$ cat src/rtl/if_id_queue_pkg.sv
// Shared constants and entry layout for the fetch-to-decode queue.
package if_id_queue_pkg;

  localparam int PC_W  = 32;
  localparam int INST_W = 32;

  localparam logic [INST_W-1:0] IFQ_NOP_INST = 32'h00000000;
  localparam logic [PC_W-1:0]   IFQ_RESET_PC = 32'h00010000;

  typedef struct packed {
    logic [PC_W-1:0]   pc4;
    logic [INST_W-1:0] inst;
  } ifq_entry_t;

endpackage

$ cat src/rtl/ifq_regfile.sv
// Queue storage: one synchronous write port, one asynchronous read port.
module ifq_regfile
  import if_id_queue_pkg::*;
#(
  parameter int DEPTH = 2,
  parameter int AW    = $clog2(DEPTH)
) (
  input  logic          clk_sys,
  input  logic          we,
  input  logic [AW-1:0] waddr,
  input  ifq_entry_t    wdata,
  input  logic [AW-1:0] raddr,
  output ifq_entry_t    rdata
);

  ifq_entry_t mem [DEPTH];

  // No reset: contents are only observable through a valid head entry.
  always_ff @(posedge clk_sys) begin
    if (we) mem[waddr] <= wdata;
  end

  assign rdata = mem[raddr];

endmodule

$ cat src/rtl/if_id_queue.sv
// IF/ID buffer: small circular FIFO with valid/ready on both sides and flush.
module if_id_queue
  import if_id_queue_pkg::*;
#(
  parameter int                  DEPTH    = 2,
  parameter logic [INST_W-1:0]   NOP_INST = IFQ_NOP_INST
) (
  input  logic                     CLOCK,
  input  logic                     RESET,
  input  logic                     IN_VALID,
  output logic                     IN_READY,
  input  logic [PC_W-1:0]          IN_PC4,
  input  logic [INST_W-1:0]        IN_INST,
  input  logic                     FLUSH,
  output logic                     OUT_VALID,
  input  logic                     OUT_READY,
  output logic [PC_W-1:0]          OUT_PC4,
  output logic [INST_W-1:0]        OUT_INST,
  output logic [$clog2(DEPTH):0]   OCC
);

  localparam int AW = $clog2(DEPTH);
  localparam int CW = AW + 1;

  logic [AW-1:0] wp, rp;
  logic [CW-1:0] cnt;
  logic          full, empty, push, pop;
  ifq_entry_t    wr_entry, rd_entry;

  assign full  = (cnt == CW'(DEPTH));
  assign empty = (cnt == '0);

  // Ready is purely registered so fetch's PC stall never sees a pop-credit loop.
  assign IN_READY  = !full;
  assign OUT_VALID = !empty;

  assign push = IN_VALID  & IN_READY  & !FLUSH;
  assign pop  = OUT_VALID & OUT_READY & !FLUSH;

  assign wr_entry.pc4  = IN_PC4;
  assign wr_entry.inst = IN_INST;

  ifq_regfile #(.DEPTH(DEPTH), .AW(AW)) u_regfile (
    .clk_sys (CLOCK),
    .we      (push),
    .waddr   (wp),
    .wdata   (wr_entry),
    .raddr   (rp),
    .rdata   (rd_entry)
  );

  always_ff @(posedge CLOCK or negedge RESET) begin
    if (!RESET) begin
      wp  <= '0;
      rp  <= '0;
      cnt <= '0;
    end else if (FLUSH) begin
      wp  <= '0;
      rp  <= '0;
      cnt <= '0;
    end else begin
      // DEPTH is a power of two, so pointers wrap naturally.
      if (push) wp <= wp + AW'(1);
      if (pop)  rp <= rp + AW'(1);
      case ({push, pop})
        2'b10:   cnt <= cnt + CW'(1);
        2'b01:   cnt <= cnt - CW'(1);
        default: cnt <= cnt;
      endcase
    end
  end

  assign OUT_PC4  = empty ? '0       : rd_entry.pc4;
  assign OUT_INST = empty ? NOP_INST : rd_entry.inst;
  assign OCC      = cnt;

endmodule

$ cat config.mk
export PLATFORM = asap7
export DESIGN_NAME = if_id_queue
export DESIGN_NICKNAME = d
export VERILOG_FILES = /design/src/rtl/if_id_queue_pkg.sv /design/src/rtl/ifq_regfile.sv /design/src/rtl/if_id_queue.sv
export SDC_FILE = /design/constraint.sdc
export NUM_CORES = 1
export LEC_CHECK = 0
export BUFFER_PORTS_ARGS = -buffer_cell BUFx2_ASAP7_75t_R
export CAP_MARGIN = 25
export CORE_ASPECT_RATIO = 0.75
export CORE_MARGIN = 1
export CORE_UTILIZATION = 60
export CORNER = TC
export CTS_CLUSTER_DIAMETER = 5
export DETAILED_ROUTE_END_ITERATION = 7
export MAX_ROUTING_LAYER = M5
export PLACE_DENSITY = 0.84
export SYNTH_ARGS = -nofsm -noshare
export SYNTH_HDL_FRONTEND = slang
export SYNTH_SLANG_ARGS = --single-unit
export TNS_END_PERCENT = 50
$ cat constraint.sdc
# times in ps, capacitances in fF
create_clock -name CLOCK -period 720 [get_ports CLOCK]
set_input_delay 144 -clock CLOCK [delete_from_list [all_inputs] [get_ports CLOCK]]
set_output_delay 144 -clock CLOCK [all_outputs]
set_load 10 [all_outputs]
==> results of run 1 <==
-- worst max-delay path: cells and delay by family (launching register included) --
family	cells	cell delay, ps
buffers and inverters	2	111
and+or+nand+nor	1	114
AOI/OAI and AO/OA	1	39
DFF	1	93
-- flip-flops by register name, indices dropped and copies added (netlist names) --
register	count
rp	1
u_regfile.mem	128
OCC	2
wp	1
-- power groups by stage --
stage	registers (mW)	logic (mW)	clock network, mW
finish	0.344	0.228	0.222
floorplan	0.347	0.200	0
detailed placement	0.351	0.227	0
CTS	0.345	0.228	0.223
global placement	0.350	0.224	0
global route	0.347	0.238	0.230
-- logic make-up after synthesis --
family / count (synthesis) / share of synthesized area
buffers and inverters: 132 / 0.107
AND/OR/NAND/NOR: 138 / 0.139
AO/OA/AOI/OAI: 266 / 0.311
other: 1 / 0.000495
flip-flops: 132 / 0.440
XOR/XNOR: 1 / 0.00182
-- cell type report --
class | instances | area share
Clock buffer | 27 | 0.0479
Sequential cell | 132 | 0.388
Multi-Input combinational cell | 405 | 0.399
Tie cell | 4 | 0.00175
Tap cell | 76 | 0.0221
Clock inverter | 5 | 0.00393
Inverter | 69 | 0.0309
Timing Repair Buffer | 143 | 0.106
-- per-layer routing --
metal,global-route usage,routed length (um)
M5,0.0407,87
M7,-,0
M2,0.246,677
M3,0.216,848
M4,0.0374,189
M6,-,0
-- synthesized netlist by cell type --
master       instances
DFFHQNx1           128
INVx5                1
BUFx12f              1
INVx1               68
NAND2x2              1
DFFASRHQNx1          4
AO21x1             109
AND2x6               1
BUFx3               10
TIEHIx1              1
AND2x2               3
AOI21x1             66
OR3x1                1
NOR3x1               1
OA21x2               2
XNOR2x2              1
BUFx2               32
NAND2x1             66
BUFx6f              20
AND3x1              65
AO21x2              23
OA211x2             66
-- final timing paths --
kind                                      startpoint                    to
worst max-delay path                          OCC[0]           OUT_PC4[25]
worst min-delay path                           RESET                OCC[0]
worst max register to register                OCC[0]  u_regfile.mem[0][20]
worst min register to register  u_regfile.mem[1][10]  u_regfile.mem[1][10]
max in group asynchronous                      RESET                    wp
min in group CLOCK              u_regfile.mem[1][10]  u_regfile.mem[1][10]
==> impl_metrics.csv, run 1 <==
group,metric,value,unit
run_status,outcome,"finished clean",
detailed_routing,viasPerCell,7.50,
detailed_routing,wl_per_cell,2.09,um
clock_network,post_cts_resized,0,
cells_and_area,register_area,38.8,um^2
timing,final_hold_viol_count,0,
cells_and_area,mostFrequentLayoutCells,"BUFx2 (138), DFFHQNx1 (128), AO21x1 (109)",
setup_path,critPathArrivalTime,452,ps
setup_path,r2r_slack,353,ps
power_and_ir_drop,p_sw_frac,0.320,
timing,hold_ws,53.1,ps
place,port-buffer-count,136,
clock_network,postCtsHoldBufs,0,
place,dp.cells,829,
cells_and_area,antenna-diode-count,0,
detailed_routing,routed_wirelength,1.80,mm
timing,tightestPinTransition,252,ps
global_route,overflow,0,
global_route,grt_max_degree,84,
yosys,post_synth_num_cell_types,22,
cells_and_area,final_cells,861,
clock_network,clock_path_buffers,2,
job,cap_violations,0,
die,start_util,0.618,
setup_path,reg2reg_depth,5,
yosys,synth_top_area_share,0.423,
yosys,avgSynthCellArea,0.132,um^2
timing,drv_slew,0,
setup_path,startpoint_type,"flop",
detailed_routing,drtAntennaViolNets,0,
place,place_area,94.9,um^2
yosys,synth_seq_cells,132,
cells_and_area,postLayoutCellArea,100,um^2
die,rows,38,
cells_and_area,post-route-util,0.700,
timing,setup_viol,0,
yosys,synthTopCellsByArea,"DFFHQNx1 (42%), AO21x1 (11%), AOI21x1 (8.7%)",
power_and_ir_drop,powerDensity,7940,nW/um^2
clock_network,cts_tree,"done",
cells_and_area,nets,841,
timing,rsz0062_at_grt,"no",
die,dieArea,200,um^2
setup_path,path_max_fanout,36,
global_route,track_usage,0.144,
power_and_ir_drop,intPower,540,uW
die,io_pins,137,
power_and_ir_drop,p_leak,85.2,nW
setup_path,crit_chain,"NAND2x1, BUFx3, OA211x2, BUFx2",
power_and_ir_drop,power_frac_seq,0.433,
timing,tns,0,ps
timing,setup_slack,124,ps
setup_path,worstPathRequired,576,ps
detailed_routing,drcViolationCount,0,
timing,min_period_over_period,0.827,
yosys,synth_cells,670,
cells_and_area,drive_above_1_share,0.349,
global_route,grt_pass1_vias,6232,
cells_and_area,fill_cells,740,
clock_network,root_buffer,"BUFx4",
setup_path,slowest_stage,"NAND2x1",
yosys,yosysSeqAreaShare,0.440,
cells_and_area,multi_input_area,39.9,um^2
yosys,yosysWarnings,1,
place,post-place-ws,219,ps
clock_network,htreeDepth,4,
power_and_ir_drop,power_frac_comb,0.287,
setup_path,cpPeakStageDelay,114,ps
power_and_ir_drop,p_clk_frac,0.280,
cells_and_area,area_growth,13.4,%
place,hpwl,1.15,mm
detailed_routing,drt_pre_antenna_iters,6,
power_and_ir_drop,finalPower,795,uW
clock_network,cts.sinks,132,
yosys,synth_area,88.3,um^2
setup_path,crit_type,"flop to output pin",
die,die_x,16.0,um
die,core-area,143,um^2
timing,fmax,1680,MHz
timing,slew_headroom,0.211,
worst_hold_path,hold_path_class,"input pin to async pin",
global_route,grt_pass1_wl,2.88,mm
detailed_routing,drtIter0Drc,186,
place,place_congestion,0.615,
clock_network,cts_made_buffers,17,
timing,fin_crit,596,ps
power_and_ir_drop,peakVddDrop,2670,uV
cells_and_area,mostFrequentLayoutCell,"BUFx2",
power_and_ir_drop,p_switching,254,uW
yosys,synth_top_area_cell,"DFFHQNx1",
clock_network,post-cts-setup-buffer-count,0,
detailed_routing,vias,6460,
setup_path,end_kind,"output pin",
clock_network,path_clk_slew,14,ps
timing,clock_skew,4.11,ps
clock_network,clk_latency,82,ps
die,die_y,12.5,um
(Power assumes the default switching activity.)
==> run 2, diff against run 1 <==
--- a/config.mk
+++ b/config.mk
@@ -5,16 +5,17 @@
 export SDC_FILE = /design/constraint.sdc
 export NUM_CORES = 1
 export LEC_CHECK = 0
+export ABC_AREA = 1
 export BUFFER_PORTS_ARGS = -buffer_cell BUFx2_ASAP7_75t_R
 export CAP_MARGIN = 25
 export CORE_ASPECT_RATIO = 0.75
 export CORE_MARGIN = 1
-export CORE_UTILIZATION = 60
+export CORE_UTILIZATION = 51
 export CORNER = TC
 export CTS_CLUSTER_DIAMETER = 5
 export DETAILED_ROUTE_END_ITERATION = 7
 export MAX_ROUTING_LAYER = M5
-export PLACE_DENSITY = 0.84
+export PLACE_DENSITY = 0.75
 export SYNTH_ARGS = -nofsm -noshare
 export SYNTH_HDL_FRONTEND = slang
 export SYNTH_SLANG_ARGS = --single-unit
==> constraint.sdc (replaced) <==
# times in ps, capacitances in fF
create_clock -name CLOCK -period 500 [get_ports CLOCK]
set_input_delay 100 -clock CLOCK [delete_from_list [all_inputs] [get_ports CLOCK]]
set_output_delay 100 -clock CLOCK [all_outputs]
set_load 10 [all_outputs]
==> impl_metrics.csv, run 2 <==
group,metric,value,unit
die,die_y,13.8,um
yosys,yosysWarnings,1,
global_route,grt_pass1_vias,5820,
die,dieArea,244,um^2
setup_path,reg2reg_from,"OCC[0]",
cells_and_area,mostFrequentLayoutCell,"INVx1",
setup_path,cpPeakStageDelay,83,ps
clock_network,htreeDepth,4,
timing,setup_viol,0,
yosys,ys_top_cells_by_count,"INVx1 (199), NOR2x1 (130), DFFHQNx1 (128), OA21x2 (128), AO21x2 (106)",
clock_network,postCtsHoldBufs,0,
clock_network,post-cts-setup-buffer-count,0,
power_and_ir_drop,powerDensity,20100,nW/um^2
yosys,synth_compound_area_frac,0.282,
detailed_routing,drtIter0Drc,77,
clock_network,path_clk_slew,14,ps
yosys,synth-async-reset-ratio,0.0303,
detailed_routing,vias,6215,
clock_network,clock_path_buffers,2,
run_status,outcome,"finished clean",
setup_path,slowest_stage,"DFFASRHQNx1",
detailed_routing,drt_pre_antenna_iters,4,
setup_path,worst_path_most_repeated_cell,"OA21x2",
place,place_area,101,um^2
global_route,grt_pass1_wl,2.67,mm
power_and_ir_drop,peakVddDrop,9310,uV
place,place_congestion,0.554,
power_and_ir_drop,finalPower,2.15,mW
timing,fmax,2210,MHz
job,cap_violations,0,
detailed_routing,route.m4.wl,129,um
setup_path,worstPathRequired,400,ps
worst_hold_path,hold_path_class,"input pin to async pin",
die,start_util,0.518,
yosys,synthFlopType,"DFFHQNx1",
setup_path,startpoint_type,"flop",
timing,fin_crit,452,ps
timing,min_period_over_period,0.904,
die,die_x,17.7,um
timing,drv_slew,0,
cells_and_area,antenna-diode-count,0,
yosys,synth_top_area_cell,"DFFHQNx1",
yosys,yosysSeqAreaShare,0.412,
place,post-place-ws,142,ps
cells_and_area,area_growth,13.7,%
cells_and_area,nets,979,
place,port-buffer-count,136,
setup_path,crit_start,"OCC[0]",
cells_and_area,postLayoutCellArea,107,um^2
global_route,grt_max_degree,85,
yosys,yosys.area_share.simple,0.137,
setup_path,crit_buf_inv,2,
setup_path,path_max_fanout,66,
detailed_routing,drtAntennaViolNets,0,
yosys,synthTopCellsByArea,"DFFHQNx1 (40%), OA21x2 (14%), NOR2x1 (12%)",
yosys,synth_seq_cells,132,
timing,final_hold_viol_count,0,
cells_and_area,top_register,"u_regfile.mem",
yosys,synth_top_area_share,0.396,
yosys,synth_cells,792,
die,core-area,182,um^2
power_and_ir_drop,p_leak,94.5,nW
clock_network,cts_made_buffers,17,
clock_network,cts.sinks,132,
place,hpwl,1.08,mm
setup_path,crit_type,"flop to output pin",
timing,setup_slack,48.2,ps
detailed_routing,wl_per_cell,1.59,um
cells_and_area,register_area,38.8,um^2
yosys,synth_area,94.2,um^2
yosys,synth.most_common_cell,"INVx1",
yosys,synth_comb_area_leader,"compound AO/OA/AOI/OAI gates",
cells_and_area,multi_input_area,39.7,um^2
cells_and_area,drive_above_1_share,0.455,
clock_network,post_cts_resized,0,
clock_network,cts_tree,"done",
timing,slew_headroom,0.354,
clock_network,root_buffer,"BUFx4",
setup_path,critPathArrivalTime,352,ps
yosys,post_synth_num_cell_types,26,
detailed_routing,wl_m2,733,um
timing,tightestPinTransition,207,ps
timing,tns,0,ps
cells_and_area,mostFrequentLayoutCells,"INVx1 (198), BUFx2 (139), NOR2x1 (130)",
setup_path,cp_top_family,"buffers and inverters",
cells_and_area,largest_reg_flops,128,
setup_path,end_kind,"output pin",
detailed_routing,routed_wirelength,1.61,mm
setup_path,crit_chain,"NAND2x1, BUFx6f, OA21x2, OA21x2, BUFx2",
die,io_pins,137,
yosys,synth_fa_ha_area_frac,0,
detailed_routing,viasPerCell,6.16,
timing,rsz0062_at_grt,"no",
die,rows,43,
cells_and_area,fill_cells,1004,
global_route,track_usage,0.107,
detailed_routing,m3_length,678,um
yosys,avgSynthCellArea,0.119,um^2
global_route,overflow,0,
yosys,synth_xor_area_frac,0.00170,
clock_network,clk_latency,82,ps
detailed_routing,drcViolationCount,0,
timing,clock_skew,4.60,ps
## run 2: cell type report
cell class | count | share of cell area
clock buffer | 29 | 0.0534
clock inverter | 3 | 0.00204
inverter | 201 | 0.0828
timing repair buffer | 145 | 0.103
tie | 4 | 0.00163
sequential | 132 | 0.363
tap | 86 | 0.0234
multi-input combinational | 409 | 0.371
## run 2: layer usage
metal | up-vias | track usage | part of all wire
M5 | 0 | 0.0300 | 0.042
M1 | 2637 | - | -
M3 | 299 | 0.143 | 0.42
M4 | 97 | 0.0278 | 0.080
M2 | 3182 | 0.204 | 0.46
M6 | 0 | - | 0
M7 | - | - | 0
## run 2: worst paths after layout
check / endpoint / cells after the start / slack [ps]
worst min-delay path: OCC[0] / 1 / 9
min in group CLOCK: OCC[1] / 2 / 35
max in group asynchronous: rp / 1 / 471
worst min register to register: wp / 1 / 60
worst max-delay path: OUT_PC4[6] / 5 / 48
worst max register to register: u_regfile.mem[1][42] / 6 / 178
## run 2: stage by stage
step	hold WS (ps)	instances	utilization
floorplan	57.9	795	-
detailed placement	60.5	977	0.556
global placement	61.1	977	0.556
CTS	5.76	1009	0.589
global route	2.72	1009	0.589
finish	8.91	1009	0.589
## run 2: report_power, final
part,switching (mW),internal [mW]
Combinational,0.675,0.459
Clock,0.124,0.236
Sequential,0.0476,0.612
## run 2: kinds of logic after synthesis
kind of cell              after synthesis
AOI/OAI and AO/OA                     263
xor gates and xnor gates                1
buffers and inverters                 250
DFF                                   132
other                                   1
and+or+nand+nor                       145
## run 2: worst register-to-register path, delay by kind of cell, from the launching register on
| kind | cells | stage delay, ps |
|---|---|---|
| buf+inv | 2 | 61 |
| simple gates | 3 | 139 |
| flops | 1 | 83 |
| compound gates | 1 | 24 |
==> run 3, diff against run 2 <==
--- a/config.mk
+++ b/config.mk
@@ -15,7 +15,7 @@
 export CTS_CLUSTER_DIAMETER = 5
 export DETAILED_ROUTE_END_ITERATION = 7
 export MAX_ROUTING_LAYER = M5
-export PLACE_DENSITY = 0.75
+export PLACE_DENSITY = 0.78
 export SYNTH_ARGS = -nofsm -noshare
 export SYNTH_HDL_FRONTEND = slang
 export SYNTH_SLANG_ARGS = --single-unit
==> impl_metrics.csv, run 3 (synthesis results as in run 2) <==
group,metric,value,unit
run_status,outcome,"finished clean",
setup_path,worst_path_most_repeated_cell,"OA21x2",
power_and_ir_drop,p_clk_frac,0.162,
detailed_routing,drtAntennaViolNets,0,
detailed_routing,top_layer,"M5",
clock_network,clk_latency,83,ps
clock_network,clock_path_buffers,2,
cells_and_area,drive_above_1_share,0.455,
setup_path,worstPathRequired,400,ps
die,die_y,13.8,um
place,port-buffer-count,136,
die,io_pins,137,
worst_hold_path,hold_path_class,"input pin to async pin",
cells_and_area,antenna-diode-count,0,
detailed_routing,wl_m2,732,um
power_and_ir_drop,power_frac_comb,0.530,
detailed_routing,drtIter0Drc,132,
detailed_routing,route.m4.wl,153,um
global_route,grt_max_degree,66,
clock_network,path_clk_slew,16,ps
setup_path,crit_type,"flop to output pin",
die,dieArea,244,um^2
clock_network,postCtsHoldBufs,0,
timing,rsz0062_at_grt,"no",
timing,tightestPinTransition,191,ps
timing,min_period_over_period,0.922,
timing,final_hold_viol_count,0,
timing,drv_slew,0,
clock_network,root_buffer,"BUFx4",
global_route,grt_pass1_wl,2.70,mm
clock_network,post_cts_resized,0,
power_and_ir_drop,finalPower,2.14,mW
place,place_congestion,0.544,
detailed_routing,wl_per_cell,1.60,um
clock_network,cts_tree,"done",
global_route,grt_pass1_vias,5823,
job,cap_violations,0,
power_and_ir_drop,p_leak,94.0,nW
setup_path,critPathArrivalTime,361,ps
power_and_ir_drop,power_frac_seq,0.308,
timing,fmax,2170,MHz
cells_and_area,mostFrequentLayoutCells,"INVx1 (198), BUFx2 (140), NOR2x1 (130)",
place,dp.cells,977,
clock_network,cts.sinks,132,
power_and_ir_drop,p_sw_frac,0.396,
power_and_ir_drop,p_switching,848,uW
detailed_routing,drt_pre_antenna_iters,4,
cells_and_area,final_cells,1009,
global_route,track_usage,0.108,
timing,setup_viol,0,
detailed_routing,routed_wirelength,1.62,mm
timing,tns,0,ps
timing,fin_crit,461,ps
setup_path,path_max_fanout,65,
cells_and_area,largest_reg_flops,128,
detailed_routing,vias,6261,
timing,clock_skew,5.52,ps
setup_path,crit_buf_inv,2,
setup_path,cpPeakStageDelay,72,ps
detailed_routing,drcViolationCount,0,
setup_path,slowest_stage,"BUFx3",
clock_network,post-cts-setup-buffer-count,0,
setup_path,crit_chain,"BUFx3, OA21x2, OA21x2, BUFx2",
cells_and_area,area_growth,13.3,%
die,core-area,182,um^2
die,start_util,0.518,
die,rows,43,
detailed_routing,viasPerCell,6.21,
cells_and_area,nets,979,
timing,slew_headroom,0.402,
setup_path,r2r_slack,172,ps
detailed_routing,m3_length,680,um
clock_network,cts_made_buffers,17,
die,die_x,17.7,um
power_and_ir_drop,peakVddDrop,10000,uV
clock_network,htreeDepth,4,
setup_path,cp_top_family,"buffers and inverters",
global_route,overflow,0,
place,hpwl,1.11,mm
cells_and_area,top_register,"u_regfile.mem",
setup_path,startpoint_type,"flop",
setup_path,end_kind,"output pin",
power_and_ir_drop,intPower,1.29,mW
cells_and_area,mostFrequentLayoutCell,"INVx1",
cells_and_area,fill_cells,997,
power_and_ir_drop,powerDensity,20000,nW/um^2
-- run 3: changes by cell type in the layout (fill, tap and decap cells not counted) --
cell    before  now
INVx5        0    1
BUFx3        3    4
BUFx10      21   19
BUFx2      139  140
BUFx6f       6    5
-- run 3: power groups by stage --
| stage | Combinational, mW | Sequential (mW) | Clock (mW) |
|---|---|---|---|
| 2_1_floorplan | 1.02 | 0.667 | 0 |
| 3_3_place_gp | 1.13 | 0.670 | 0 |
| 3_5_place_dp | 1.13 | 0.671 | 0 |
| 4_1_cts | 1.14 | 0.660 | 0.350 |
| 5_1_grt | 1.18 | 0.667 | 0.360 |
| 6_report | 1.13 | 0.659 | 0.346 |
-- run 3: layout make-up --
| class | count | area [um^2] | share of cell area |
|---|---|---|---|
| Clock buffer | 28 | 5.38 | 0.0504 |
| Clock inverter | 4 | 0.321 | 0.00300 |
| Inverter | 201 | 8.86 | 0.0830 |
| Multi-Input combinational cell | 409 | 39.7 | 0.372 |
| Sequential cell | 132 | 38.8 | 0.364 |
| Tap cell | 86 | 2.51 | 0.0235 |
| Tie cell | 4 | 0.175 | 0.00164 |
| Timing Repair Buffer | 145 | 11.0 | 0.103 |
-- run 3: routing by layer --
metal	vias to the layer above	track usage
M6	0	-
M2	3190	0.209
M1	2637	-
M7	-	-
M5	0	0.0250
M3	352	0.145
M4	82	0.0313
-- run 3: path summary, 6_finish.rpt --
check	startpoint	end	cells after the start
min	RESET	wp	1
min in group CLOCK	FLUSH	OCC[1]	2
min reg2reg	u_regfile.mem[1][63]	u_regfile.mem[1][63]	2
max	rp	OUT_PC4[4]	4
max in group asynchronous	RESET	OCC[1]	1
max reg2reg	OCC[0]	u_regfile.mem[0][61]	6
-- run 3: metrics by stage --
step	hold slack, ps	setup slack [ps]	util	area, um^2
after floorplan	57.9	134	-	94.3
after global placement	61.9	137	0.556	101
after detailed placement	64.7	134	0.556	101
after CTS	6.34	51.4	0.587	107
after global routing	4.18	34.9	0.587	107
final	8.23	39.1	0.587	107
